### src/rtl/fb_pkg.sv
// Shared types and default sizing for the frame-buffer write path.
// No logic; imported by fb_wr_ctrl and fb_fifo.
// No flow control of its own.
package fb_pkg;

  localparam int DEF_DATA_WIDTH   = 32;
  localparam int DEF_ADDR_WIDTH   = 29;
  localparam int DEF_FRAME_PIXELS = 307200;

  typedef enum logic [1:0] {
    ST_IDLE    = 2'd0,
    ST_ASSERT  = 2'd1,
    ST_HOLD    = 2'd2,
    ST_RELEASE = 2'd3
  } wr_state_t;

endpackage

### src/rtl/fb_fifo.sv
// Synchronous FIFO with registered full/empty flags; head entry visible on rd_dat.
// Latency: an entry written on one edge can be popped on the next edge.
// Backpressure: writes while full and reads while empty are ignored.
module fb_fifo
  import fb_pkg::*;
#(
  parameter int WIDTH = 33,
  parameter int DEPTH = 4
) (
  input  logic             clk,
  input  logic             reset,
  input  logic             wr_en,
  input  logic [WIDTH-1:0] wr_dat,
  input  logic             rd_en,
  output logic [WIDTH-1:0] rd_dat,
  output logic             full,
  output logic             empty
);

  localparam int AW = $clog2(DEPTH);
  localparam logic [AW:0] FULL_CNT = (AW+1)'(DEPTH);

  logic [WIDTH-1:0] mem [DEPTH];
  logic [AW-1:0]    wr_ptr;
  logic [AW-1:0]    rd_ptr;
  logic [AW:0]      cnt;
  logic [AW:0]      cnt_nxt;
  logic             do_push;
  logic             do_pop;

  assign do_push = wr_en & ~full;
  assign do_pop  = rd_en & ~empty;
  assign rd_dat  = mem[rd_ptr];

  always_comb begin
    cnt_nxt = cnt;
    if (do_push && !do_pop) begin
      cnt_nxt = cnt + 1'b1;
    end else if (!do_push && do_pop) begin
      cnt_nxt = cnt - 1'b1;
    end
  end

  always_ff @(posedge clk) begin
    if (do_push) begin
      mem[wr_ptr] <= wr_dat;
    end
  end

  always_ff @(posedge clk) begin
    if (reset) begin
      wr_ptr <= '0;
      rd_ptr <= '0;
      cnt    <= '0;
      full   <= 1'b0;
      empty  <= 1'b1;
    end else begin
      if (do_push) wr_ptr <= wr_ptr + 1'b1;
      if (do_pop)  rd_ptr <= rd_ptr + 1'b1;
      cnt   <= cnt_nxt;
      full  <= (cnt_nxt == FULL_CNT);
      empty <= (cnt_nxt == '0);
    end
  end

endmodule

### src/rtl/fb_wr_ctrl.sv
// Pixel stream to SRAM-style writes: each word held 3 cycles (2 with wr_en_n low), frame-relative addressing.
// Latency: pixel accepted on edge N drives mem_wr_en_n low after edge N+1 at the earliest.
// Backpressure: pix_ready drops when the FIFO is full; FB_WR_CTRL_STATS_EN adds frame/drop counters.
module fb_wr_ctrl
  import fb_pkg::*;
#(
  parameter int                    DATA_WIDTH   = DEF_DATA_WIDTH,
  parameter int                    ADDR_WIDTH   = DEF_ADDR_WIDTH,
  parameter int                    FRAME_PIXELS = DEF_FRAME_PIXELS,
  parameter logic [ADDR_WIDTH-1:0] BASE_ADDR    = '0,
  parameter int                    FIFO_DEPTH   = 4
) (
  input  logic                  clk,
  input  logic                  reset,
  input  logic [DATA_WIDTH-1:0] pix_data,
  input  logic                  pix_valid,
  input  logic                  pix_sof,
  output logic                  pix_ready,
  output logic [ADDR_WIDTH-1:0] mem_wr_addr,
  output logic [DATA_WIDTH-1:0] mem_wr_data,
  output logic                  mem_wr_en_n,
  output logic                  mem_rd_en_n,
  output logic                  frame_done,
  output logic                  err_short,
  output logic [15:0]           frame_cnt,
  output logic [15:0]           drop_cnt
);

  localparam int               PTR_W    = $clog2(FRAME_PIXELS);
  localparam logic [PTR_W-1:0] LAST_PTR = PTR_W'(FRAME_PIXELS - 1);

  logic                  ready_q;
  logic                  synced;
  logic                  accept;
  logic                  push;
  logic                  pop;
  logic                  fifo_full;
  logic                  fifo_empty;
  logic [DATA_WIDTH:0]   fifo_dat;
  logic                  pop_sof;
  logic [PTR_W-1:0]      ptr;
  logic [PTR_W-1:0]      ptr_eff;
  logic                  last_q;
  wr_state_t             state;

  // ready_q keeps pix_ready low for the cycle right after reset
  assign pix_ready   = ready_q & ~fifo_full;
  assign accept      = pix_valid & pix_ready;
  assign push        = accept & (synced | pix_sof);
  assign pop         = ((state == ST_IDLE) | (state == ST_RELEASE)) & ~fifo_empty;
  assign pop_sof     = fifo_dat[DATA_WIDTH];
  assign ptr_eff     = pop_sof ? '0 : ptr;
  assign mem_rd_en_n = 1'b1;

  fb_fifo #(
    .WIDTH (DATA_WIDTH + 1),
    .DEPTH (FIFO_DEPTH)
  ) u_fifo (
    .clk    (clk),
    .reset  (reset),
    .wr_en  (push),
    .wr_dat ({pix_sof, pix_data}),
    .rd_en  (pop),
    .rd_dat (fifo_dat),
    .full   (fifo_full),
    .empty  (fifo_empty)
  );

  always_ff @(posedge clk) begin
    if (reset) begin
      ready_q <= 1'b0;
      synced  <= 1'b0;
    end else begin
      ready_q <= 1'b1;
      if (accept && pix_sof) synced <= 1'b1;
    end
  end

  always_ff @(posedge clk) begin
    if (reset) begin
      state       <= ST_IDLE;
      mem_wr_en_n <= 1'b1;
      mem_wr_addr <= BASE_ADDR;
      mem_wr_data <= '0;
      ptr         <= '0;
      last_q      <= 1'b0;
      frame_done  <= 1'b0;
      err_short   <= 1'b0;
    end else begin
      frame_done <= 1'b0;
      err_short  <= 1'b0;
      case (state)
        ST_IDLE, ST_RELEASE: begin
          if (!fifo_empty) begin
            state       <= ST_ASSERT;
            mem_wr_en_n <= 1'b0;
            mem_wr_addr <= BASE_ADDR + ADDR_WIDTH'(ptr_eff);
            mem_wr_data <= fifo_dat[DATA_WIDTH-1:0];
            err_short   <= pop_sof && (ptr != '0);
            last_q      <= (ptr_eff == LAST_PTR);
            ptr         <= (ptr_eff == LAST_PTR) ? '0 : ptr_eff + 1'b1;
          end else begin
            state       <= ST_IDLE;
            mem_wr_en_n <= 1'b1;
          end
        end
        ST_ASSERT: begin
          state <= ST_HOLD;
        end
        ST_HOLD: begin
          state       <= ST_RELEASE;
          mem_wr_en_n <= 1'b1;
          frame_done  <= last_q;
        end
      endcase
    end
  end

`ifdef FB_WR_CTRL_STATS_EN
  logic [15:0] frame_cnt_q;
  logic [15:0] drop_cnt_q;

  always_ff @(posedge clk) begin
    if (reset) begin
      frame_cnt_q <= '0;
      drop_cnt_q  <= '0;
    end else begin
      if (frame_done) frame_cnt_q <= frame_cnt_q + 1'b1;
      if (accept && !pix_sof && !synced && (drop_cnt_q != 16'hFFFF)) begin
        drop_cnt_q <= drop_cnt_q + 1'b1;
      end
    end
  end

  assign frame_cnt = frame_cnt_q;
  assign drop_cnt  = drop_cnt_q;
`else
  assign frame_cnt = '0;
  assign drop_cnt  = '0;
`endif

endmodule

### config.mk
export PLATFORM = ihp-sg13g2
export DESIGN_NAME = fb_wr_ctrl
export DESIGN_NICKNAME = d
export VERILOG_FILES = /design/src/rtl/fb_pkg.sv /design/src/rtl/fb_fifo.sv /design/src/rtl/fb_wr_ctrl.sv
export SDC_FILE = /design/constraint.sdc
export NUM_CORES = 1
export LEC_CHECK = 0
export ABC_AREA = 1
export BUFFER_PORTS_ARGS = -buffer_cell sg13g2_buf_2
export CAP_MARGIN = 20
export CORE_UTILIZATION = 55
export DETAILED_ROUTE_END_ITERATION = 7
export PLACE_DENSITY_LB_ADDON = 0.08
export SETUP_SLACK_MARGIN = 0.3
export SYNTH_ARGS = -nofsm -noshare
export SYNTH_HDL_FRONTEND = slang
export SYNTH_SLANG_ARGS = --single-unit
### constraint.sdc
create_clock -name clk -period 3.9 [get_ports clk]
set_input_delay 0.195 -clock clk [delete_from_list [all_inputs] [get_ports clk]]
set_output_delay 0.195 -clock clk [all_outputs]
set_load 0.05 [all_outputs]
After elaboration in Yosys (flattened, before gate mapping). Memories as Yosys holds them, arrays and structs flattened. A register that Yosys moved wholly into a read port is not among the register bits. Cells that the tools add are included.

$add $sub $neg: 5. Equal/unequal tests: 5. Multiplexer cells: 13. Bitwise logic cells: 12. Reduce and logical (&&, ||, !) cells: 14.

Operator list (count): $mux 19 (2); $add 19x1->19 const B (1); $eq 19x19->1 const B (1); $reduce_bool 19->1 (1); $and 1x1->1 (6); $mux 3 (2); $pmux 2 s3 (1); $mux 1 (5); $add 2x1->2 const B (2); $eq 2x2->1 const B (2); $logic_and 1x1->1 (4); $mux 2 (2); $not 1->1 (4); $reduce_or 2->1 (2); $add 3x1->3 const B (1); $eq 3x3->1 const B (1); $logic_not 3->1 (1); $reduce_or 3->1 (1); $sub 3x1->3 const B (1); $eq 2x1->1 const B (1); $logic_not 1->1 (2); $logic_not 2->1 (1); $or 1x1->1 (2); $pmux 1 s2 (1); other kinds (2) (2).

Register bits after elaboration: 87. RAM bits: 132. Input bits: 36. Logic and storage cells: 65. Memories kept: 1.

Memory list: u_fifo.mem (depth 4, bits a word 33, rd ports 1, clocked after Yosys merged registers in 1, wr ports 1, line fb_fifo.sv:23) `logic [WIDTH-1:0] mem [DEPTH];`.

Depth between registers and ports, before layout. Gate-level depths: netlist (run 1).

Depth in word-level cells: 10. Depth in mapped cells: 17. Depth with buffers taken out: 15.

Cells and area by module. A second synthesis (run 1) with hierarchy kept.

Cell total of the unflattened synthesis: 1168. Area, all modules: 18670.7 um^2.

By module, submodules not included: fb_fifo (instances 1, cells each 720, area each 11852.2 um^2); fb_wr_ctrl (instances 1, cells each 448, area each 6818.4 um^2).

Least setup slack after synthesis (run 1). No wires, ideal clock.

Kind: register -> register. Start: register (tool-made name). End: register ptr[16]. Arrival time: 1.650 ns. Required time: 3.780 ns. Setup slack: 2.129 ns. Cell stages (with the launch flop): 17. Buffers on the path: 2. Cell sequence: dfrbpq_1 > buf_8 > inv_8 > nand2_2 > nand3_1 > nand2_2 > nand4_1 > buf_2 > nor3_2 > nand4_1 > nor3_2 > nand3_1 > nor2_2 > nand4_1 > nor2_1 > a21oi_1 > nor2_2.

RTL lines: to (signal assigned) (line fb_wr_ctrl.sv:101) `ptr <= (ptr_eff == LAST_PTR) ? '0 : ptr_eff + 1'b1;`; to (decl) (line fb_wr_ctrl.sv:41) `logic [PTR_W-1:0] ptr;`.

==> reports/metrics.yaml, run 1 <==
run_status:
  status: "completed"
placement:
  port_buffers: 90
  gp_congestion: 0.5017
  hpwl_um: 24690
timing:
  fin_crit_ns: 2.454
  setup_viol: 0
  post-route-period-util_pct: 62.91
  fin_setup_tns_ns: 0
  worst_slew_pin_slew_ns: 0.3225
  fin_worst_skew_ns: 0.009515
  hold_violations: 0
  fin_hold_ws_ns: 0.08843
  clock.fmax_mhz: 407.6
  max_slew_margin_pct: 87.14
  rsz0062_at_grt: "false"
  drv_fanout: 0
  drv_slew: 0
clock_network:
  htree_levels: 2
  cts_sinks: 221
  cts_setup_buffers: 0
  insertion_delay_ns: 0.30
  cts_hold_buf: 0
  cts_tree: "done"
  cts-root-buf: "buf_8"
  cts.repair.resized: 0
  clk_pin_slew_worst_paths_ns: 0.03
  clockBufferDepth: 3
  numCtsBuffers: 33
final_layout:
  fillers: 1617
  drive_above_1_share_pct: 9.054
  antenna-diode-count: 0
  nets: 1517
  area_delta_synth_final_pct: 21.63
die:
  core-area_um2: 33090
  die_w_um: 218.0
  io_pins: 134
  die_h_um: 218.0
  initial_core_util_pct: 55.64
  tap-cell-count: 0
  rows: 48
  die_area_um2: 47510
global_routing:
  grt-ovfl-total: 0
  grtUsageTotal_pct: 8.873
  antenna_found_initial: 0
  grt_pass1_vias: 8110
  grt_max_degree: 9
  grt_pass1_wl_um: 51160
pwr:
  clockPowerShare_pct: 22.9
  p_total_mw: 7.730
  seqPwrFrac_pct: 53.6
  internal-power_mw: 5.685
  pwr_density_cell_nw_per_um2: 345.2
  pwr-share-comb_pct: 23.5
  peakVddDrop_mv: 5.992
  p_sw_share_pct: 26.44
  power_switching_mw: 2.044
  cellLeakagePower_nw: 788.4
logic_synthesis:
  synth_top_flop_cell: "dfrbpq_1"
  avgSynthCellArea_um2: 16.56
  synth_top_cell_by_area: "dfrbpq_1"
  synthDistinctLibCells: 29
  synth_most_common_cell: "dfrbpq_1"
  ys_ff_latch: 221
  yosysTopAreaCellShare_pct: 58.80
  synth_area_um2: 18410
  seq_area_frac_synth_pct: 58.80
  synth_cells: 1112
  synth_commonest_cells: "221 x dfrbpq_1, 163 x o21ai_1, 141 x nand2_1, 133 x a21oi_1, 114 x buf_1"
  synth.area.top_cells: "dfrbpq_1 59%, o21ai_1 8.0%, a21oi_1 6.6%"
  yosysWarnings: 1
routing:
  first_pass_iters: 4
  drt_wl_total_um: 32080
  drc_errors: 0
  vias_per_cell: 5.307
  drtIter0Drc: 377
  ant_nets: 0
  wl_per_cell_um: 21.67
  via_count: 7855
critical_path:
  crit_type: "flip-flop to flip-flop"
  crit_fanout: 8
  cp.arrival_ns: 2.63
  cp-end-kind: "flip-flop"
  cp.required_ns: 4.08
  cp-start-kind: "flip-flop"
job:
  maxCapViolations: 0
min_path:
  hp-class: "input port to flip-flop"
  min_from: "reset"
[worst max-delay path: stages, from the launching register on]
cell and delay [ns]:
dfrbpq_1 0.24, inv_8 0.05, buf_1 0.16, nand2_2 0.05, nand3_1 0.09, nand2_2 0.07
buf_1 0.17, nand3_1 0.18, nor3_2 0.13, nand4_1 0.20, nor3_2 0.18, nand3_1 0.23
nor2_2 0.17, nand4_1 0.21, nor2_1 0.10, a21oi_1 0.05, nor2_1 0.06
[power groups by stage]
stage | Sequential [mW] | Clock, mW | Combinational [mW]
3_5_place_dp | 4.17 | 0 | 1.81
3_3_place_gp | 4.16 | 0 | 1.78
6_report | 4.14 | 1.77 | 1.81
2_1_floorplan | 4.47 | 0 | 0.980
5_1_grt | 4.19 | 1.87 | 1.99
4_1_cts | 4.15 | 1.80 | 1.82
[through the flow]
stage | area, µm² | worst slack, ns | instances | util [%]
after floorplan | 20310 | 2.129 | 1374 | -
after global routing | 22400 | 1.210 | 1480 | 67.67
final | 22400 | 1.446 | 1480 | 67.67
after global placement | 20980 | 1.618 | 1446 | 63.40
after CTS | 22400 | 1.499 | 1480 | 67.67
after detailed placement | 20980 | 1.513 | 1446 | 63.40
[sequential cells by signal, indices dropped and copies added, names as in the netlist, named ones only]
register	cells
u_fifo.mem	132
mem_wr_data	32
mem_wr_addr	19
ptr	19
u_fifo.cnt	3
state	2
u_fifo.rd_ptr	2
u_fifo.wr_ptr	2
err_short	1
frame_done	1
last_q	1
mem_wr_en_n	1
ready_q	1
synced	1
u_fifo.empty	1
u_fifo.full	1
[kinds of logic after synthesis]
kind of cell / count (synthesis) / share of synthesized area (%)
compound gates: 338 / 17.08
xor+xnor: 5 / 0.3942
buf+inv: 219 / 7.795
flops: 221 / 58.80
mux: 32 / 3.154
other cells: 2 / 0.07884
simple gates: 295 / 12.69
[layer usage]
metal / wire length [µm] / GRT usage, % / vias up
Metal1: - / - / 4300
Metal2: 17930 / 22.68 / 3475
Metal3: 13760 / 13.77 / 77
Metal4: 370 / 0 / 3
Metal5: 12 / 0 / -
[final timing paths]
kind / slack (ns) / endpoint / cells after the start
worst max-delay path: 1.45 / ptr[17] / 16
worst min-delay path: 0.09 / synced / 2
worst max register to register: 1.45 / ptr[17] / 16
worst min register to register: 0.29 / frame_done / 1
[layout by cell type (no fill, tap or decap)]
cell type and instances:
a21oi_1 133, a221oi_1 1, a22oi_1 41, and2_1 2, and3_1 2, buf_1 97
buf_16 28, buf_2 91, buf_8 6, dfrbpq_1 221, inv_1 101, inv_2 1
inv_8 1, mux2_1 32, nand2_1 141, nand2_2 3, nand2b_1 34, nand3_1 9
nand3b_1 2, nand4_1 3, nor2_1 75, nor2_2 2, nor2b_1 5, nor3_1 10
nor3_2 2, nor4_1 5, o21ai_1 163, tiehi 222, tielo 42, xnor2_1 5
[final cells by class]
class,instances,area [µm²],share of cell area [%]
inverters,103,575.2,2.568
flip-flops and latches,221,10830,48.34
repair buffers,188,1530,6.830
multi-input cells,670,6136,27.40
tie cells,264,1916,8.555
clock buffers,34,1412,6.303
(Power assumes the default switching activity.)
==> run 2, diff against run 1 <==
==> constraint.sdc (replaced) <==
create_clock -name clk -period 2.4 [get_ports clk]
set_input_delay 0.12 -clock clk [delete_from_list [all_inputs] [get_ports clk]]
set_output_delay 0.12 -clock clk [all_outputs]
set_load 0.05 [all_outputs]
==> run 2 against run 1 <==
  * Clock power is 63% higher
  * Final area up 1.1%
  * Register-to-register slack lost 1.0 ns
  * Sequential cell count did not move
  * Utilization up 0.73 points
  * Maximum frequency is 23% higher
  * Final cell count rose by 1.8%
  * Critical endpoint unchanged
  * Largest power group unchanged
==> reports/metrics.yaml, run 2 (synthesis results as in run 1) <==
critical_path:
  crit_type: "flip-flop to flip-flop"  # unchanged
  max_stage_delay_ns: 0.23  # was 0.24 ns
  path_buf_inv: 3  # unchanged
  crit_fanout: 8  # unchanged
  critical_path.top_delay_family: "simple AND/OR/NAND/NOR gates"  # unchanged
  path_depth: 16  # unchanged
  cpMaxStageDelayCell: "dfrbpq_2"  # was dfrbpq_1
  path_cells: "inv_8 -> nand2_2 -> nand3_1 -> nand2_2 -> nand4_1 -> buf_2 -> nor3_2 -> nand4_1 -> nor3_2 -> nand3_1 -> nor2_2 -> nand4_1 -> buf_2 -> nor2_1 -> a21oi_1 -> nor2_1"  # was inv_8 -> buf_1 -> nand2_2 -> nand3_1 -> nand2_2 -> buf_1 -> nand3_1 -> nor3_2 -> nand4_1 -> nor3_2 -> nand3_1 -> nor2_2 -> nand4_1 -> nor2_1 -> a21oi_1 -> nor2_1
  cp-end-kind: "flip-flop"  # unchanged
  cp.arrival_ns: 2.18  # was 2.63 ns
  cp.required_ns: 2.58  # was 4.08 ns
  cp-start-kind: "flip-flop"  # unchanged
  critPathMostFrequentCell: "nand4_1"  # was nand3_1
  reg2regPathDepth: 16  # unchanged
global_routing:
  antenna_found_initial: 0  # unchanged
  grt_max_degree: 9  # unchanged
  grtUsageTotal_pct: 8.877  # was 8.873%
  grt_pass1_wl_um: 51340  # was 51160 µm
  grt_pass1_vias: 8225  # was 8110
  grt-ovfl-total: 0  # unchanged
timing:
  hold_violations: 0  # unchanged
  fin_crit_ns: 2.000  # was 2.454 ns
  clock.fmax_mhz: 500.0  # was 407.6 MHz
  fin_worst_skew_ns: 0.006736  # was 0.009515 ns
  rsz0062_at_grt: "false"  # unchanged
  max_slew_margin_pct: 89.07  # was 87.14%
  worst_slew_pin_slew_ns: 0.2741  # was 0.3225 ns
  fin_hold_ws_ns: 0.01494  # was 0.08843 ns
  setup_viol: 0  # unchanged
  post-route-period-util_pct: 83.34  # was 62.91%
  fin_setup_tns_ns: 0  # unchanged
  drv_slew: 0  # unchanged
  drv_fanout: 0  # unchanged
routing:
  drt_wl_total_um: 32270  # was 32080 µm
  vias_per_cell: 5.290  # was 5.307
  drtIter0Drc: 312  # was 377
  first_pass_iters: 4  # unchanged
  wl_per_cell_um: 21.41  # was 21.67 µm
  top_layer_used: "Metal5"  # unchanged
  routed-wl-metal3_um: 14220  # was 13760 µm
  ant_nets: 0  # unchanged
  metal4WireLength_um: 322  # was 370 µm
  via_count: 7972  # was 7855
  drt-metal2-wl_um: 17720  # was 17930 µm
  drc_errors: 0  # unchanged
final_layout:
  stdcell_area_um2: 22640  # was 22400 µm²
  final_common_cell: "tiehi"  # unchanged
  most-common-layout-cells: "222 x tiehi, 220 x dfrbpq_1, 163 x o21ai_1"  # was 222 x tiehi, 221 x dfrbpq_1, 163 x o21ai_1
  nets: 1544  # was 1517
  largest_reg_flops: 132  # unchanged
  top_regs: "u_fifo.mem x132, mem_wr_data x32"  # unchanged
  antenna-diode-count: 0  # unchanged
  fillers: 1605  # was 1617
  regMostFlops: "u_fifo.mem"  # unchanged
  register_area_um2: 10830  # about the same
  area_delta_synth_final_pct: 22.94  # was 21.63%
  drive_above_1_share_pct: 9.688  # was 9.054%
  multiInputGateArea_um2: 6151  # was 6136 µm²
clock_network:
  cts_tree: "done"  # unchanged
  clockBufferDepth: 3  # unchanged
  numCtsBuffers: 33  # unchanged
  insertion_delay_ns: 0.30  # about the same
  clk_pin_slew_worst_paths_ns: 0.03  # about the same
  cts-root-buf: "buf_8"  # unchanged
  cts_sinks: 221  # unchanged
  htree_levels: 2  # unchanged
die:
  die_area_um2: 47510  # unchanged
  core-area_um2: 33090  # unchanged
  tap-cell-count: 0  # unchanged
  rows: 48  # unchanged
  die_h_um: 218.0  # unchanged
  io_pins: 134  # unchanged
  initial_core_util_pct: 55.64  # unchanged
  die_w_um: 218.0  # unchanged
min_path:
  hp-class: "input port to flip-flop"  # unchanged
  hold_depth: 2  # unchanged
pwr:
  peakVddDrop_mv: 7.894  # was 5.992 mV
  cellLeakagePower_nw: 774.9  # was 788.4 nW
  pwr_density_cell_nw_per_um2: 557.4  # was 345.2 nW/µm²
  p_total_mw: 12.62  # was 7.730 mW
placement:
  gp_congestion: 0.5015  # was 0.5017
  placed_area_um2: 21070  # was 20980 µm²
  port_buffers: 90  # unchanged
  hpwl_um: 24750  # was 24690 µm
run_status:
  status: "completed"  # unchanged
job:
  maxCapViolations: 0  # unchanged
==> run 2: changes by cell type in the layout (fill, tap and decap cells not counted) <==
| cell | previous run | this run |
|---|---|---|
| nor3_2 | 2 | 3 |
| inv_1 | 101 | 100 |
| buf_2 | 91 | 97 |
| nand2_1 | 141 | 139 |
| nor3_1 | 10 | 9 |
| inv_2 | 1 | 2 |
| buf_8 | 6 | 7 |
| buf_1 | 97 | 117 |
| dfrbpq_2 | 0 | 1 |
| dfrbpq_1 | 221 | 220 |
| nand2_2 | 3 | 5 |
==> run 2: final timing paths <==
check	startpoint	to	slack, ns
setup / recovery	flip-flop	ptr[17]	0.40
hold / removal	reset	synced	0.01
setup reg to reg	flip-flop	ptr[17]	0.40
hold reg to reg	u_fifo.mem[1][29]	u_fifo.mem[1][29]	0.29
==> run 2: stage by stage <==
| stage | util (%) | instances | worst slack (ns) |
|---|---|---|---|
| 2_1_floorplan | - | 1374 | 0.6293 |
| 3_3_place_gp | 63.66 | 1457 | 0.2414 |
| 3_5_place_dp | 63.66 | 1457 | 0.1339 |
| 4_1_cts | 68.03 | 1495 | 0.3450 |
| 5_1_grt | 68.40 | 1507 | 0.2710 |
| 6_report | 68.40 | 1507 | 0.4000 |
==> run 2: repair_timing <==
action | in CTS | in global routing
setup buffers | 4 | 12
cloned | 0 | 0
hold buffers | 0 | 0
pin swaps | 2 | 7
gates resized for setup | 1 | 8
setup endpoints to repair | 4 | 6
==> run 2: metal layers <==
metal / GRT usage [%] / up-vias
Metal1: - / 4356
Metal3: 14.14 / 72
Metal5: 0 / -
Metal2: 22.22 / 3542
Metal4: 0 / 2
==> run 2: cell type report <==
cell class	count	area share, %
Timing Repair Buffer	215	7.743
Tie cell	264	8.464
Clock buffer	34	6.236
Multi-Input combinational cell	670	27.17
Sequential cell	221	47.84
Inverter	103	2.549
==> run 2: power by group <==
part | internal, mW | total, mW | switching, mW
clock network | 1.87 | 2.88 | 1.01
logic | 1.01 | 3.00 | 1.99
registers | 6.39 | 6.73 | 0.343
total | 9.27 | 12.6 | 3.35
==> run 3, diff against run 2 <==
==> constraint.sdc (replaced) <==
create_clock -name clk -period 2 [get_ports clk]
set_input_delay 0.1 -clock clk [delete_from_list [all_inputs] [get_ports clk]]
set_output_delay 0.1 -clock clk [all_outputs]
set_load 0.05 [all_outputs]
==> run 3 against run 2 <==
  * Register-to-register slack worse by 0.24 ns
  * Power up 20%
  * Critical path depth down 2
  * Global-route usage up 0.079 points
  * Wire length up 0.35%
  * Via count down 0.40%
  * Sequential share of layout area down 0.24 points
  * Utilization up 0.34 points
  * Largest power group unchanged
==> reports/metrics.yaml, run 3 (synthesis results as in run 1) <==
critical_path:
  crit_fanout: 4  # was 8
  max_stage_delay_ns: 0.22  # was 0.23 ns
  cp.required_ns: 2.17  # was 2.58 ns
  critical_path.top_delay_family: "simple AND/OR/NAND/NOR gates"  # unchanged
  path_buf_inv: 1  # was 3
  cp-start-kind: "flip-flop"  # unchanged
  cp.arrival_ns: 2.01  # was 2.18 ns
  path_cells: "nand2_1 -> nand3_1 -> nand2_2 -> nand4_1 -> nor3_2 -> nand4_1 -> nor3_2 -> nand3_1 -> nor2_2 -> buf_2 -> nand2_2 -> xnor2_1 -> nand2_1 -> a21oi_1"  # was inv_8 -> nand2_2 -> nand3_1 -> nand2_2 -> nand4_1 -> buf_2 -> nor3_2 -> nand4_1 -> nor3_2 -> nand3_1 -> nor2_2 -> nand4_1 -> buf_2 -> nor2_1 -> a21oi_1 -> nor2_1
  path_depth: 14  # was 16
  reg2regPathDepth: 14  # was 16
  crit_type: "flip-flop to flip-flop"  # unchanged
  cpMaxStageDelayCell: "dfrbpq_2"  # unchanged
  r2r_slack_ns: 0.16  # was 0.40 ns
  setup.worst_path.end: "ptr[15]"  # was ptr[17]
  reg2reg_to: "ptr[15]"  # was ptr[17]
  cp-end-kind: "flip-flop"  # unchanged
final_layout:
  most-common-layout-cells: "222 x tiehi, 220 x dfrbpq_1, 163 x o21ai_1"  # unchanged
  top_regs: "u_fifo.mem x132, mem_wr_data x32"  # unchanged
  final_common_cell: "tiehi"  # unchanged
  stdcell_area_um2: 22750  # was 22640 µm²
  area_delta_synth_final_pct: 23.55  # was 22.94%
  regMostFlops: "u_fifo.mem"  # unchanged
  drive_above_1_share_pct: 10.44  # was 9.688%
  nets: 1551  # was 1544
  antenna-diode-count: 0  # unchanged
  final_cells: 1514  # was 1507
  largest_reg_flops: 132  # unchanged
die:
  io_pins: 134  # unchanged
  core-area_um2: 33090  # unchanged
  tap-cell-count: 0  # unchanged
  rows: 48  # unchanged
  initial_core_util_pct: 55.64  # unchanged
  die_h_um: 218.0  # unchanged
  die_w_um: 218.0  # unchanged
  die_area_um2: 47510  # unchanged
timing:
  worst_slew_pin_slew_ns: 0.2213  # was 0.2741 ns
  hold_violations: 0  # unchanged
  max_slew_margin_pct: 91.17  # was 89.07%
  post-route-period-util_pct: 91.97  # was 83.34%
  drv_slew: 0  # unchanged
  rsz0062_at_grt: "true"  # was false
  fin_worst_skew_ns: 0.01095  # was 0.006736 ns
  fin_crit_ns: 1.839  # was 2.000 ns
  setup_viol: 0  # unchanged
  clock.fmax_mhz: 543.7  # was 500.0 MHz
  drv_fanout: 0  # unchanged
placement:
  gp_congestion: 0.4944  # was 0.5015
  hpwl_um: 24520  # was 24750 µm
  port_buffers: 90  # unchanged
  placedCellCount: 1465  # was 1457
  placed_area_um2: 21170  # was 21070 µm²
global_routing:
  grt_pass1_vias: 8267  # was 8225
  grtUsageTotal_pct: 8.956  # was 8.877%
  grt_pass1_wl_um: 51670  # was 51340 µm
  grt-ovfl-total: 0  # unchanged
  antenna_found_initial: 0  # unchanged
  grt_max_degree: 9  # unchanged
routing:
  first_pass_iters: 4  # unchanged
  drtIter0Drc: 305  # was 312
  vias_per_cell: 5.244  # was 5.290
  wl_per_cell_um: 21.39  # was 21.41 µm
  via_count: 7940  # was 7972
  ant_nets: 0  # unchanged
  drc_errors: 0  # unchanged
  drt_wl_total_um: 32380  # was 32270 µm
min_path:
  hp-class: "input port to flip-flop"  # unchanged
  min_from: "pix_data[8]"  # was reset
clock_network:
  htree_levels: 2  # unchanged
  insertion_delay_ns: 0.30  # about the same
  clk_pin_slew_worst_paths_ns: 0.03  # about the same
  cts_sinks: 221  # unchanged
  numCtsBuffers: 33  # unchanged
  cts-root-buf: "buf_8"  # unchanged
  clockBufferDepth: 3  # unchanged
  cts_tree: "done"  # unchanged
run_status:
  status: "completed"  # unchanged
pwr:
  peakVddDrop_mv: 9.930  # was 7.894 mV
  pwr_density_cell_nw_per_um2: 667.7  # was 557.4 nW/µm²
  cellLeakagePower_nw: 759.8  # was 774.9 nW
job:
  maxCapViolations: 0  # unchanged
[run 3: cell count changes in the layout (fill, tap and decap cells not counted), sizes merged]
| cell | change |
|---|---|
| buf | +6 |
| dlygate4sd3 | +1 |
[run 3: repair_timing]
| action | 4_1_cts | 5_1_grt |
|---|---|---|
| endpoints found under the setup margin | 8 | 50 |
| gates resized for setup | 5 | 3 |
| setup buffers | 12 | 2 |
| hold buffers | 1 | 0 |
| pin swaps | 5 | 3 |
| hold endpoints to repair | 2 | 0 |
[run 3: through the flow]
step	setup slack [ns]	util [%]	TNS (ns)	power [mW]	hold slack, ns
6_report	0.1607	68.74	0	15.19	0.03140
5_1_grt	0.04489	68.74	0	15.83	0.01292
4_1_cts	0.1560	68.65	0	15.25	0.02180
3_5_place_dp	-0.02447	63.96	-0.04091	11.71	0.2491
3_3_place_gp	0.1243	63.96	0	11.63	0.2492
2_1_floorplan	0.2293	-	0	10.63	0.2426
[run 3: layer usage]
layer / global-route usage, % / wire length (µm)
Metal2: 22.16 / 17820
Metal3: 14.47 / 14290
Metal4: 0 / 270
Metal5: 0 / 0
[run 3: cell type report]
class | instances | area, µm²
flip-flops and latches | 221 | 10830
fillers | 1637 | 10350
multi-input cells | 670 | 6167
tie cells | 264 | 1916
repair buffers | 222 | 1851
clock buffers | 34 | 1412
inverters | 103 | 575.2
[run 3: worst min path at each step]
stage / endpoint / cells after the start
finish: u_fifo.mem[3][8] / 3
global route: u_fifo.mem[3][8] / 3
CTS: u_fifo.mem[3][15] / 3
detailed placement: state[0] / 2
global placement: state[0] / 2
floorplan: u_fifo.mem[3][0] / 2
[run 3: power by group]
group	total [mW]	switching [mW]	internal (mW)
combinational	3.63	2.38	1.25
sequential	8.09	0.417	7.67
clock	3.48	1.23	2.24
[run 3: worst reg2reg max path: stages (launching register included)]
cell and delay [ns]:
dfrbpq_2 0.22, nand2_1 0.06, nand3_1 0.11, nand2_2 0.07
nand4_1 0.17, nor3_2 0.14, nand4_1 0.18, nor3_2 0.12
nand3_1 0.14, nor2_2 0.11, buf_2 0.11, nand2_2 0.06
xnor2_1 0.08, nand2_1 0.06, a21oi_1 0.08
